### config.mk
export PLATFORM = asap7
export DESIGN_NAME = key_schedule_seq_flat
export DESIGN_NICKNAME = d
export VERILOG_FILES = /design/src/rtl/key_schedule_seq_if.sv /design/src/rtl/key_schedule_seq.sv /design/src/flat_wrapper.sv
export SDC_FILE = /design/constraint.sdc
export NUM_CORES = 1
export LEC_CHECK = 0
export BUFFER_PORTS_ARGS = -buffer_cell BUFx2_ASAP7_75t_R
export CELL_PAD_IN_SITES_DETAIL_PLACEMENT = 1
export CELL_PAD_IN_SITES_GLOBAL_PLACEMENT = 2
export CORE_UTILIZATION = 40
export CORNER = TC
export CTS_BUF_LIST = BUFx8_ASAP7_75t_R BUFx16f_ASAP7_75t_R
export CTS_CLUSTER_SIZE = 40
export DETAILED_ROUTE_END_ITERATION = 12
export PLACE_DENSITY_LB_ADDON = 0.1
export SETUP_SLACK_MARGIN = 5.0
export SLEW_MARGIN = 20
export SYNTH_ARGS = -nofsm -noshare
export SYNTH_HDL_FRONTEND = slang
export SYNTH_SLANG_ARGS = --single-unit
### constraint.sdc
# times in ps, capacitances in fF
create_clock -name clk -period 360 [get_ports clk]
set_input_delay 36 -clock clk [delete_from_list [all_inputs] [get_ports clk]]
set_output_delay 36 -clock clk [all_outputs]
set_load 2 [all_outputs]
### src/rtl/key_schedule_seq_if.sv
// Key-load and round-key streaming signals for key_schedule_seq.
// The slave modport is the generator side and the master modport is the key source/consumer side.
interface key_schedule_seq_if #(
   parameter int unsigned KEY_W = 32,
   parameter int unsigned RK_W  = 8,
   parameter int unsigned N_RK  = 4
);
   localparam int unsigned IDX_W = $clog2(N_RK);

   logic             key_valid;
   logic             key_ready;
   logic [KEY_W-1:0] key;
   logic             dec;
   logic             replay;
   logic             rk_valid;
   logic             rk_ready;
   logic [RK_W-1:0]  rk;
   logic [IDX_W-1:0] rk_idx;
   logic             rk_last;
   logic             busy;
   logic             sched_ok;

   modport master (
      output key_valid, key, dec, replay, rk_ready,
      input  key_ready, rk_valid, rk, rk_idx, rk_last, busy, sched_ok
   );

   modport slave (
      input  key_valid, key, dec, replay, rk_ready,
      output key_ready, rk_valid, rk, rk_idx, rk_last, busy, sched_ok
   );
endinterface

### src/rtl/key_schedule_seq.sv
// Sequential round-key generator: expands a key into N_RK rotated slices held in a buffer,
// then streams them out in forward or reverse order; the stored schedule can be replayed.
module key_schedule_seq #(
   parameter int unsigned KEY_W = 32,
   parameter int unsigned RK_W  = 8,
   parameter int unsigned N_RK  = 4,
   parameter int unsigned ROT   = 8,
   parameter bit          RC_EN = 1'b0
) (
   input logic               clk,
   input logic               rst_n,
   key_schedule_seq_if.slave ks
);
   localparam int unsigned IDX_W = $clog2(N_RK);
   localparam logic [IDX_W-1:0] LAST_IDX = IDX_W'(N_RK - 1);

   typedef enum logic [1:0] {StIdle, StGen, StOut} state_e;

   state_e           state_q, state_d;
   logic [KEY_W-1:0] s_q, s_d;
   logic [IDX_W-1:0] cnt_q, cnt_d, p_q, p_d, p_nxt, ld_idx, idx_q, idx_d;
   logic             dec_q, dec_d, ld, ld_dec;
   logic             sched_ok_q, sched_ok_d, ready_q, ready_d;
   logic             valid_q, valid_d, last_q, last_d;
   logic [RK_W-1:0]  rk_q, rk_d, rc;
   logic [RK_W-1:0]  rk_buf_q [N_RK];
   logic             buf_we;

   assign rc    = RC_EN ? RK_W'(cnt_q) : '0;
   assign p_nxt = dec_q ? p_q - 1'b1 : p_q + 1'b1;

   always_comb begin
      state_d    = state_q;
      s_d        = s_q;
      cnt_d      = cnt_q;
      p_d        = p_q;
      dec_d      = dec_q;
      sched_ok_d = sched_ok_q;
      valid_d    = valid_q;
      rk_d       = rk_q;
      idx_d      = idx_q;
      last_d     = last_q;
      buf_we     = 1'b0;
      ld         = 1'b0;
      ld_idx     = p_q;
      ld_dec     = dec_q;
      unique case (state_q)
         StIdle: begin
            // Key accept takes priority over a simultaneous replay.
            if (ks.key_valid && ready_q) begin
               state_d    = StGen;
               s_d        = ks.key;
               dec_d      = ks.dec;
               cnt_d      = '0;
               sched_ok_d = 1'b0;
            end else if (ks.replay && sched_ok_q) begin
               state_d = StOut;
               dec_d   = ks.dec;
               ld      = 1'b1;
               ld_dec  = ks.dec;
               ld_idx  = ks.dec ? LAST_IDX : '0;
               p_d     = ld_idx;
            end
         end
         StGen: begin
            buf_we = 1'b1;
            s_d    = (s_q >> ROT) | (s_q << (KEY_W - ROT));
            cnt_d  = cnt_q + 1'b1;
            if (cnt_q == LAST_IDX) begin
               state_d    = StOut;
               sched_ok_d = 1'b1;
               p_d        = dec_q ? LAST_IDX : '0;
            end
         end
         StOut: begin
            // First OUT cycle after GEN only loads the output registers from the buffer.
            if (!valid_q) begin
               ld = 1'b1;
            end else if (ks.rk_ready) begin
               if (last_q) begin
                  valid_d = 1'b0;
                  state_d = StIdle;
               end else begin
                  p_d    = p_nxt;
                  ld     = 1'b1;
                  ld_idx = p_nxt;
               end
            end
         end
         default: state_d = StIdle;
      endcase
      if (ld) begin
         valid_d = 1'b1;
         rk_d    = rk_buf_q[ld_idx];
         idx_d   = ld_idx;
         last_d  = (ld_idx == (ld_dec ? '0 : LAST_IDX));
      end
      ready_d = (state_d == StIdle);
   end

   always_ff @(posedge clk or negedge rst_n) begin
      if (!rst_n) begin
         state_q    <= StIdle;
         s_q        <= '0;
         cnt_q      <= '0;
         p_q        <= '0;
         dec_q      <= 1'b0;
         sched_ok_q <= 1'b0;
         ready_q    <= 1'b0;
         valid_q    <= 1'b0;
         rk_q       <= '0;
         idx_q      <= '0;
         last_q     <= 1'b0;
      end else begin
         state_q    <= state_d;
         s_q        <= s_d;
         cnt_q      <= cnt_d;
         p_q        <= p_d;
         dec_q      <= dec_d;
         sched_ok_q <= sched_ok_d;
         ready_q    <= ready_d;
         valid_q    <= valid_d;
         rk_q       <= rk_d;
         idx_q      <= idx_d;
         last_q     <= last_d;
      end
   end

   always_ff @(posedge clk) begin
      if (buf_we) begin
         rk_buf_q[cnt_q] <= s_q[RK_W-1:0] ^ rc;
      end
   end

   assign ks.key_ready = ready_q;
   assign ks.rk_valid  = valid_q;
   assign ks.rk        = rk_q;
   assign ks.rk_idx    = idx_q;
   assign ks.rk_last   = last_q;
   assign ks.busy      = (state_q != StIdle);
   assign ks.sched_ok  = sched_ok_q;
endmodule

### src/flat_wrapper.sv
// flat-port wrapper written by rule: the top's interface ports become plain ports
module key_schedule_seq_flat 
#(
   parameter int unsigned KEY_W = 32,
   parameter int unsigned RK_W  = 8,
   parameter int unsigned N_RK  = 4,
   parameter int unsigned ROT   = 8,
   parameter bit          RC_EN = 1'b0
)
  (clk, rst_n, ks_key_valid, ks_key, ks_dec, ks_replay, ks_rk_ready, ks_key_ready, ks_rk_valid, ks_rk, ks_rk_idx, ks_rk_last, ks_busy, ks_sched_ok);
  key_schedule_seq_if #(.KEY_W(KEY_W), .RK_W(RK_W), .N_RK(N_RK)) ks_i ();
  input logic clk;
  input logic rst_n;
  input wire logic [$bits(ks_i.key_valid)-1:0] ks_key_valid;
  input wire logic [$bits(ks_i.key)-1:0] ks_key;
  input wire logic [$bits(ks_i.dec)-1:0] ks_dec;
  input wire logic [$bits(ks_i.replay)-1:0] ks_replay;
  input wire logic [$bits(ks_i.rk_ready)-1:0] ks_rk_ready;
  output wire logic [$bits(ks_i.key_ready)-1:0] ks_key_ready;
  output wire logic [$bits(ks_i.rk_valid)-1:0] ks_rk_valid;
  output wire logic [$bits(ks_i.rk)-1:0] ks_rk;
  output wire logic [$bits(ks_i.rk_idx)-1:0] ks_rk_idx;
  output wire logic [$bits(ks_i.rk_last)-1:0] ks_rk_last;
  output wire logic [$bits(ks_i.busy)-1:0] ks_busy;
  output wire logic [$bits(ks_i.sched_ok)-1:0] ks_sched_ok;
  assign ks_i.key_valid = ks_key_valid;
  assign ks_i.key = ks_key;
  assign ks_i.dec = ks_dec;
  assign ks_i.replay = ks_replay;
  assign ks_i.rk_ready = ks_rk_ready;
  assign ks_key_ready = ks_i.key_ready;
  assign ks_rk_valid = ks_i.rk_valid;
  assign ks_rk = ks_i.rk;
  assign ks_rk_idx = ks_i.rk_idx;
  assign ks_rk_last = ks_i.rk_last;
  assign ks_busy = ks_i.busy;
  assign ks_sched_ok = ks_i.sched_ok;
  key_schedule_seq #(.KEY_W(KEY_W), .RK_W(RK_W), .N_RK(N_RK), .ROT(ROT), .RC_EN(RC_EN)) u_core (.clk(clk), .rst_n(rst_n), .ks(ks_i));
endmodule
Yosys cells after proc, flatten, opt, wreduce, memory -nomap -nowiden
Memory sizes are Yosys's and may differ from the RTL's. A register that Yosys moved wholly into a read port is not among the register bits. Index checks and enable logic that the tools add are counted.

$add $sub $neg: 3. Multiply operators: 0. Divide/modulo/power cells: 0. Magnitude comparators: 0. Equal/unequal tests: 6. Shift-type cells: 0. Muxes and demuxes: 43. Bitwise gates (word level): 1. Reductions and logical operators: 12.

Operators by type and width (number): $pmux 32 s2 (1); $mux 2 (17); $mux 32 (1); $or 24x32->32 (1); $mux 1 (18); $pmux 2 s3 (2); $pmux 2 s2 (2); $reduce_bool 2->1 (3); $add 2x1->2 const B (2); $eq 2x2->1 const B (2); $logic_not 2->1 (2); $ne 2x1->1 const B (2); $pmux 1 s2 (2); $reduce_and 2->1 (2); $reduce_and 3->1 (1); $reduce_bool 3->1 (1); $eq 2x1->1 const B (1); $eq 2x2->1 (1); $logic_and 1x1->1 (2); $sub 2x1->2 const B (1); $logic_not 1->1 (1).

Flip-flop bits (word level): 45. Bits in latches: 0. Memory bits (writable): 32. Bits in read-only memories: 0. Bits of input ports: 38. Output and inout bits: 15. Word-level logic and storage cells: 76. Memories: 1.

Memories: u_core.rk_buf_q (words 4, bits a word 8, rd ports 1, clocked after memory_dff 1, wr ports 1, RTL line key_schedule_seq.sv:26) `logic [RK_W-1:0] rk_buf_q [N_RK];`.

Depth between registers and ports, before layout
Gate-level depths: netlist of the first run.

Word-level depth: 7. Mapped depth: 8. Gate-level depth less buffers: 6.

Worst setup path after synthesis of the first run
OpenSTA, ideal clock, no wires.

Path type: register to register. Start: register u_core.state_q[0]. End: register u_core.rk_q[1] (netlist: u_core.ks.rk[1]), read port of u_core.rk_buf_q. Library setup time: 18.9 ps. Arrival: 301.9 ps. Data required time: 341.1 ps. Setup slack: 39.2 ps. Cell stages (with the launch flop): 9. Path through: DFFASRHQNx1 > BUFx3 > AND3x1 > AO32x1 > BUFx3 > OR3x2 > BUFx6f > NAND2x1 > AO211x2.

Longest elaborated chain between the ends: 2.

RTL lines: from (decl) (RTL line key_schedule_seq.sv:19) `state_e state_q, state_d;`; from (signal assigned) (RTL line key_schedule_seq.sv:103) `state_q <= StIdle;`; from (signal assigned) (RTL line key_schedule_seq.sv:115) `state_q <= state_d;`; $eq 2x2->1 / $logic_not 2->1 (equally long branches) (RTL line key_schedule_seq.sv:47) `unique case (state_q)`; $pmux 2 s2 / $pmux 1 s2 (equally long branches) (RTL line key_schedule_seq.sv:47); to (decl) (RTL line key_schedule_seq.sv:25) `logic [RK_W-1:0] rk_q, rk_d, rc;`.

Several ways; a longest one is shown, not always the timed one. A chain may end at the register's enable or synchronous reset.

Worst setup path in the final report of the first run
Start: register u_core.state_q[0]. End: register u_core.rk_q[7] (netlist: u_core.ks.rk[7]), read port of u_core.rk_buf_q.

The elaborated chain is that of the path after synthesis.

==> reports/metrics.cfg, run 1 <==
[final_layout]
fin_util_pct = 47.3
nets = 601
synthToLayoutAreaGrowth_pct = 15.4
drive_above_1_share_pct = 35.0
finalNonFillerCells = 662
nFillCells = 1060
antennaDiodeCount = 0

[yosys]
ys_top_cells_by_area = DFFASRHQNx1, DFFHQNx1, AOI21x1
synthArstFlopShare_pct = 62.4
synth_cell_types = 36
synth-seq-cells = 85
ys_warn_count = 1
yosysMostFrequentCell = NAND2x1
yosysSeqAreaShare_pct = 44.0
synth_top_area_share_pct = 30.0
synth_top_area_cell = DFFASRHQNx1
syn_avg_cell_area_um2 = 0.144
synth_cells = 465
synth_area_um2 = 66.9
synth.cells.most_frequent = NAND2x1, AOI21x1, DFFASRHQNx1, OA211x2, INVx1
ys.flop_type = DFFASRHQNx1

[timing]
setup_viol = 0
slew_headroom_pct = 32.3
clock.fmax_ghz = 2.95
worst_pin_slew_ps = 217
worst_clock_skew_ps = 3.47
hold_viol_final = 0
drv_slew = 0
rsz0062_at_grt = false
period_needed_ps = 339
setup_tns_ps = 0
fin_crit_sh_pct = 94.1
hold-worst-slack_ps = 2.83

[clock_network]
insertion_delay_ps = 55
cts_buffer_depth = 2
cts_setup_buffers = 0
numCtsBuffers = 9
clockRootBuffer = BUFx8
h-tree-depth = 3
cts_tree = built
clock_sinks = 85
cts_hold_buf = 0
cts.repair.resized = 0
clk_pin_slew_ps = 18

[drt]
viasPerCell = 6.88
m2_length_um = 575
firstDrtPassIters = 4
wl_per_cell_um = 2.09
wirelength_mm = 1.38
drtIter0Drc = 137
antenna_left = 0
remaining_drc_errors = 0
m3_length_um = 689
m4_length_um = 85
num_vias = 4555

[floorplanning]
fp-row-count = 47
core-area_um2 = 163
die-area_um2 = 223
io-pin-count = 53
start_util_pct = 41.0
die_h_um = 14.9
die_w_um = 14.9

[global_route]
m2_usage_pct = 18.0
grt_usage_pct = 7.91
grt_pass1_wl_mm = 2.26
use_m4_pct = 2.28
grt_busiest_layer = M2
grt_max_degree = 54
use_m3_pct = 15.7
grt.overflow.total = 0
grt_pass1_vias = 4400

[critical_path]
cp-start-kind = flop
crit_type = flop to flop
crit_fanout = 17
path_cells = INVx2 -> OR4x1 -> AND2x2 -> OR3x2 -> OA211x2 -> AO221x2
slowest_stage = DFFASRHQNx1
worst_ep_arrival_time_ps = 387
rrSetupSlack_ps = 21
cp-end-kind = flop
required_ps = 409
max_stage_delay_ps = 79

[job]
maxCapViolCount = 0

[power]
leakage_nw = 53.5
vdd_drop_max_uv = 5760
powerDensity_mw_per_mm2 = 22700
p_total_mw = 1.75

[placement]
placed_cells = 646
dp_hpwl_mm = 1.06
port_buffers = 52
gp_congestion = 0.533

[outcome]
status = finished clean

[min_path]
hp-class = primary input to asynchronous set/reset pin

==> worst max-delay path, delay by kind of cell (launching register included) <==
kind / cells / cell delay, ps
DFF: 1 / 79
and+or+nand+nor: 3 / 134
buffers and inverters: 1 / 33
AOI/OAI and AO/OA: 2 / 82
==> sequential cells by signal (all words and copies together), names as in the netlist <==
signal	cells
u_core.dec_q	1
u_core.state_q	2
u_core.ks.rk	8
u_core.ks.key_ready	1
u_core.s_q	32
u_core.ks.sched_ok	1
u_core.ks.rk_valid	1
u_core.ks.rk_last	1
u_core.cnt_q	2
u_core.ks.rk_idx	2
u_core.p_q	2
u_core.rk_buf_q	32
==> path summary, 6_finish.rpt <==
kind | depth (start not counted) | startpoint | endpoint
setup / recovery | 6 | u_core.state_q[0] | u_core.ks.rk[7]
hold / removal | 2 | rst_n | u_core.ks.rk_idx[1]
setup reg to reg | 6 | u_core.state_q[0] | u_core.ks.rk[7]
hold reg to reg | 1 | u_core.rk_buf_q[3][6] | u_core.rk_buf_q[3][6]
max in group asynchronous | 2 | rst_n | u_core.s_q[3]
min in group clk | 2 | ks_dec | u_core.dec_q
==> per-stage QoR <==
step / worst slack, ps / area [µm²]
2_1_floorplan: 39.2 / 69.2
3_3_place_gp: 29.4 / 74.6
3_5_place_dp: 26.6 / 74.6
4_1_cts: 23.4 / 77.2
5_1_grt: 11.6 / 77.2
6_report: 21.3 / 77.2
==> final cells by class <==
class                   instances  area (µm²)  area share [%]
clock buffers                  11        1.92            2.49
clock inverters                 5       0.612           0.794
inverters                      46        2.07            2.68
multi-input cells             302        32.9            42.6
flip-flops and latches         85        29.4            38.1
well taps                      94        2.74            3.55
tie cells                      53        2.32            3.00
repair buffers                 66        5.19            6.73
==> metal layers <==
| metal | part of all wire, % | vias to the layer above |
|---|---|---|
| M1 | - | 1776 |
| M2 | 42 | 2578 |
| M3 | 50 | 173 |
| M4 | 6.1 | 28 |
| M5 | 2.5 | 0 |
| M6 | 0 | 0 |
| M7 | 0 | - |
==> power by group <==
| part | switching [mW] | total (mW) | internal (mW) |
|---|---|---|---|
| combinational | 0.471 | 0.895 | 0.423 |
| clock | 0.105 | 0.215 | 0.110 |
| sequential | 0.130 | 0.643 | 0.513 |
==> logic make-up after synthesis <==
kind of cell              count (synthesis)  synth area share, %
and+or+nand+nor                         145                 19.7
xor gates and xnor gates                  3                0.741
other                                     1               0.0654
DFF                                      85                 44.0
buffers and inverters                    77                 6.76
AOI/OAI and AO/OA                       154                 28.7
==> placed cells by master, fill, tap and decap left out, types with 2 or more instances in the layout <==
| cell | netlist | final |
|---|---|---|
| AND2x2 | 30 | 30 |
| AND3x1 | 20 | 20 |
| AND4x1 | 5 | 5 |
| AND5x1 | 9 | 9 |
| AO211x2 | 6 | 6 |
| AO21x1 | 11 | 11 |
| AO222x2 | 2 | 2 |
| AO32x1 | 2 | 2 |
| AOI21x1 | 56 | 56 |
| AOI22x1 | 4 | 4 |
| BUFx2 | 26 | 52 |
| BUFx3 | 3 | 11 |
| BUFx6f | 2 | 3 |
| BUFx8 | 0 | 11 |
| DFFASRHQNx1 | 53 | 53 |
| DFFHQNx1 | 32 | 32 |
| INVx1 | 42 | 43 |
| INVx2 | 4 | 4 |
| INVx4 | 0 | 2 |
| NAND2x1 | 58 | 58 |
| NOR2x1 | 7 | 7 |
| OA211x2 | 47 | 47 |
| OA21x2 | 14 | 14 |
| OA31x2 | 7 | 7 |
| OR3x1 | 7 | 7 |
| OR4x1 | 6 | 6 |
| TIEHIx1 | 1 | 53 |
Note: power is estimated with default switching activity, not from simulation.
==> inputs of run 2 (changes only) <==
--- a/config.mk
+++ b/config.mk
@@ -10,11 +10,12 @@
 export CELL_PAD_IN_SITES_GLOBAL_PLACEMENT = 2
 export CORE_UTILIZATION = 40
 export CORNER = TC
-export CTS_BUF_LIST = BUFx8_ASAP7_75t_R BUFx16f_ASAP7_75t_R
+export CTS_BUF_LIST = BUFx4_ASAP7_75t_R BUFx8_ASAP7_75t_R BUFx16f_ASAP7_75t_R
 export CTS_CLUSTER_SIZE = 40
 export DETAILED_ROUTE_END_ITERATION = 12
 export PLACE_DENSITY_LB_ADDON = 0.1
 export SETUP_SLACK_MARGIN = 5.0
+export SKIP_CTS_REPAIR_TIMING = 1
 export SLEW_MARGIN = 20
 export SYNTH_ARGS = -nofsm -noshare
 export SYNTH_HDL_FRONTEND = slang
==> run 2 against run 1 <==
The flow now finishes with violations (hold timing). Highest routed layer unchanged. Via count decreased by 1.0%. Utilization decreased by 0.32 points. Wire length decreased by 0.58%. Die area unchanged. Total power decreased by 2.5%. Worst hold slack got worse by 13 ps. Critical endpoint unchanged. Sequential power about the same. Cell count increased by 0.15%. First-iteration DRC count decreased by 9.5%. Fmax decreased by 0.33%. Sequential share of layout area increased by 0.26 points. Clock power decreased by 18%.
==> reports/metrics.cfg, run 2 (synthesized netlist as in run 1, its figures left out) <==
[timing]
setup_tns_ps = 0
drv_slew = 0
hold-worst-slack_ps = -9.88
hold_viol_final = 8
worst_clock_skew_ps = 3.65
fin_crit_sh_pct = 94.4
slew_headroom_pct = 30.3
setup_viol = 0
worst_pin_slew_ps = 223
clock.fmax_ghz = 2.94
fin_ws_ps = 20.2
rsz0062_at_grt = false
period_needed_ps = 340

[clock_network]
clock_sinks = 85
clk_pin_slew_ps = 27
cts_tree = built
insertion_delay_ps = 65
numCtsBuffers = 9
clockRootBuffer = BUFx4
h-tree-depth = 3
cts_buffer_depth = 2

[job]
maxCapViolCount = 0

[placement]
port_buffers = 52
dp_hpwl_mm = 1.06
post-place-ws_ps = 26.6
placed_area_um2 = 74.6
gp_congestion = 0.533

[drt]
antenna_left = 0
wirelength_mm = 1.38
wl_per_cell_um = 2.08
num_vias = 4508
drtIter0Drc = 124
remaining_drc_errors = 0
viasPerCell = 6.80
firstDrtPassIters = 4

[outcome]
violations = hold timing
status = finished with violations

[power]
p_clk_share_pct = 10.3
internal_power_mw = 1.01
leakage_nw = 52.5
vdd_drop_max_uv = 5680
power_frac_seq_pct = 37.5
powerDensity_mw_per_mm2 = 22300
p_switching_uw = 700
switching_share_pct = 40.9
p_comb_share_pct = 52.2
p_total_mw = 1.71

[floorplanning]
die_h_um = 14.9
die_w_um = 14.9
fp-row-count = 47
core-area_um2 = 163
start_util_pct = 41.0
die-area_um2 = 223
io-pin-count = 53

[final_layout]
layout_common_cells = NAND2x1, AOI21x1, BUFx2, DFFASRHQNx1, TIEHIx1
synthToLayoutAreaGrowth_pct = 14.6
final_common_cell = NAND2x1
nets = 602
final_cell_area_um2 = 76.6
antennaDiodeCount = 0
drive_above_1_share_pct = 35.3

[critical_path]
crit_type = flop to flop
cp-end-kind = flop
crit_fanout = 17
required_ps = 420
worst_ep_arrival_time_ps = 400
cp-start-kind = flop

[global_route]
grt_max_degree = 54
grt_pass1_vias = 4383
grt_usage_pct = 7.88
grt_pass1_wl_mm = 2.25
grt.overflow.total = 0

[min_path]
hp-class = primary input to asynchronous set/reset pin

[run 2: cell types whose count changed in the layout (fill, tap and decap cells not counted)]
cell	change
BUFx2	+1
BUFx8	-9
BUFx4	+10
INVx1	-1
[run 2: through the flow]
step                hold slack (ps)  cells  util, %
finish                        -9.88    663     47.0
global route                   4.36    663     47.0
detailed placement             53.4    646     45.8
CTS                           -11.0    662     47.0
floorplan                      14.8    517        -
global placement               52.1    646     45.8
[run 2: final cells by class]
cell class | instances | area (µm²)
fill | 1060 | 86.4
inverter | 46 | 2.07
timing repair buffer | 67 | 5.26
clock buffer | 12 | 1.37
tap | 94 | 2.74
multi-input combinational | 302 | 32.9
sequential | 85 | 29.4
clock inverter | 4 | 0.569
tie | 53 | 2.32
[run 2: critical path: stages, from the launching register on]
cell and delay [ps]:
DFFASRHQNx1 82, INVx2 33, OR4x1 48, AND2x2 26, OR3x2 60, OA211x2 48
AO221x2 34
[run 2: power groups by stage]
stage | Sequential [mW] | Clock (mW) | Combinational (mW)
floorplan | 0.619 | 0 | 0.815
global placement | 0.652 | 0 | 0.890
detailed placement | 0.654 | 0 | 0.901
CTS | 0.643 | 0.179 | 0.902
global route | 0.652 | 0.188 | 0.946
finish | 0.641 | 0.176 | 0.892
[run 2: worst paths after layout]
kind                       cells after the start                     to  slack [ps]                  start
setup / recovery                               6        u_core.ks.rk[7]          20      u_core.state_q[0]
hold / removal                                 2    u_core.ks.rk_idx[1]         -10                  rst_n
setup reg to reg                               6        u_core.ks.rk[7]          20      u_core.state_q[0]
hold reg to reg                                1  u_core.rk_buf_q[3][6]          53  u_core.rk_buf_q[3][6]
max in group asynchronous                      2          u_core.s_q[3]         297                  rst_n
min in group clk                               3           u_core.dec_q           9                 ks_dec
[run 2: per-layer routing]
metal  routed length [µm]  up-vias  GRT usage [%]
M1                      -     1778              -
M2                    567     2531           17.7
M3                    684      169           15.7
M4                     87       30           2.35
M5                     37        0           2.70
M6                      0        0              0
M7                      0        -              0
==> inputs of run 3 (changes only) <==
--- a/config.mk
+++ b/config.mk
@@ -5,7 +5,7 @@
 export SDC_FILE = /design/constraint.sdc
 export NUM_CORES = 1
 export LEC_CHECK = 0
-export BUFFER_PORTS_ARGS = -buffer_cell BUFx2_ASAP7_75t_R
+export BUFFER_PORTS_ARGS = -buffer_cell BUFx3_ASAP7_75t_R
 export CELL_PAD_IN_SITES_DETAIL_PLACEMENT = 1
 export CELL_PAD_IN_SITES_GLOBAL_PLACEMENT = 2
 export CORE_UTILIZATION = 40
@@ -16,7 +16,6 @@
 export PLACE_DENSITY_LB_ADDON = 0.1
 export SETUP_SLACK_MARGIN = 5.0
 export SKIP_CTS_REPAIR_TIMING = 1
-export SLEW_MARGIN = 20
 export SYNTH_ARGS = -nofsm -noshare
 export SYNTH_HDL_FRONTEND = slang
 export SYNTH_SLANG_ARGS = --single-unit
==> run 3 against run 2 <==
Critical path depth is the same. Die area is the same. Total power grew 1.4%. Wire length grew 3.6%. Register-to-register slack is essentially flat. Sequential power is essentially flat. The run now ends clean. Critical path type unchanged. Highest routed layer unchanged. Largest power group unchanged. Sequential share of layout area shrank 0.48 points. Clock power is essentially flat. Via count grew 2.2%. Utilization grew 0.59 points. Worst setup slack gained 1.2 ps. Clock skew grew 0.93 ps.
==> reports/metrics.cfg, run 3 (synthesized netlist as in run 1, its figures left out) <==
[critical_path]
crit_fanout = 17
crit_buf_inv = 1
r2r-end = u_core.ks.rk[7]
cp_top_family = simple AND/OR/NAND/NOR gates
max_stage_delay_ps = 88
r2r_cells = 6
required_ps = 422
rr_startpoint = u_core.state_q[0]
critical_path_depth = 6
worst_ep_arrival_time_ps = 400
path_cells = INVx2 -> OR4x1 -> AND2x2 -> OR3x2 -> OA211x2 -> AO221x2
cp-start-kind = flop
rrSetupSlack_ps = 21
slowest_stage = DFFASRHQNx1
cp-end-kind = flop
crit_type = flop to flop

[final_layout]
drive_above_1_share_pct = 35.6
antennaDiodeCount = 0
final_common_cell = BUFx3
layout_common_cells = BUFx3, NAND2x1, AOI21x1
synthToLayoutAreaGrowth_pct = 16.0
nets = 604
nFillCells = 1064

[timing]
clock.fmax_ghz = 2.95
worst_pin_slew_ps = 180
setup_tns_ps = 0
hold_viol_final = 0
rsz0062_at_grt = false
hold-worst-slack_ps = 4.54
fin_crit_sh_pct = 94.0
worst_clock_skew_ps = 4.59
setup_viol = 0
period_needed_ps = 339
slew_headroom_pct = 43.6
drv_slew = 0

[power]
leakage_nw = 54.6
vdd_drop_max_uv = 4840
powerDensity_mw_per_mm2 = 22300

[clock_network]
clockRootBuffer = BUFx4
h-tree-depth = 3
cts_tree = built
insertion_delay_ps = 66
clock_sinks = 85
numCtsBuffers = 9
clk_pin_slew_ps = 27
cts_buffer_depth = 2

[floorplanning]
core-area_um2 = 163
die-area_um2 = 223
die_h_um = 14.9
die_w_um = 14.9
fp-row-count = 47
start_util_pct = 41.0
io-pin-count = 53

[drt]
antenna_left = 0
m3_length_um = 712
num_vias = 4609
m4_length_um = 79
drtIter0Drc = 106
wl_per_cell_um = 2.14
wirelength_mm = 1.43
m2_length_um = 601
firstDrtPassIters = 3
remaining_drc_errors = 0
viasPerCell = 6.93

[job]
maxCapViolCount = 0

[global_route]
grt_pass1_wl_mm = 2.28
grt_usage_pct = 7.96
grt.overflow.total = 0
grt_pass1_vias = 4328
grt_max_degree = 54

[min_path]
hp-class = primary input to asynchronous set/reset pin

[outcome]
status = finished clean

[placement]
dp_hpwl_mm = 1.09
port_buffers = 52
gp_congestion = 0.532

-- run 3: worst max-delay path by stage --
| stage | startpoint | end | slack, ps |
|---|---|---|---|
| CTS | u_core.state_q[0] | u_core.ks.rk[7] | 21 |
| global placement | u_core.state_q[0] | u_core.ks.rk[7] | 29 |
| finish | u_core.state_q[0] | u_core.ks.rk[7] | 21 |
| global route | u_core.state_q[0] | u_core.ks.rk[7] | 10 |
| detailed placement | u_core.state_q[0] | u_core.ks.rk[7] | 25 |
| floorplan | u_core.state_q[0] | u_core.ks.rk[1] | 39 |
-- run 3: routing by layer --
metal	part of all wire (%)	global-route usage, %
M2	42	18.0
M3	50	16.1
M4	5.5	2.33
M7	0	0
M6	0	0
M5	2.2	2.32
-- run 3: power breakdown --
group	switching (mW)	leakage (nW)	internal (mW)
sequential	0.127	16.8	0.511
clock	0.102	2.09	0.0744
combinational	0.480	35.7	0.438
-- run 3: stage by stage --
| step | instances | instance area, µm² | worst slack, ps | power, mW | util [%] |
|---|---|---|---|---|---|
| floorplan | 517 | 69.2 | 39.2 | 1.43 | - |
| global placement | 646 | 75.5 | 29.1 | 1.56 | 46.3 |
| detailed placement | 646 | 75.5 | 25.1 | 1.57 | 46.3 |
| CTS | 662 | 77.4 | 20.8 | 1.74 | 47.5 |
| global route | 665 | 77.6 | 10.2 | 1.80 | 47.6 |
| finish | 665 | 77.6 | 21.5 | 1.73 | 47.6 |
-- run 3: layout make-up --
| class | instances | area (µm²) | share of cell area (%) |
|---|---|---|---|
| multi-input cells | 302 | 32.9 | 42.4 |
| tie cells | 53 | 2.32 | 2.99 |
| clock inverters | 4 | 0.569 | 0.733 |
| well taps | 94 | 2.74 | 3.53 |
| clock buffers | 12 | 1.37 | 1.77 |
| repair buffers | 69 | 6.23 | 8.02 |
| inverters | 46 | 2.07 | 2.67 |
| flip-flops and latches | 85 | 29.4 | 37.9 |
-- run 3: worst reg2reg max path: stages, from the launching register on --
cell and delay [ps]:
DFFASRHQNx1 88, INVx2 18, OR4x1 45, AND2x2 35, OR3x2 65, OA211x2 50
AO221x2 34
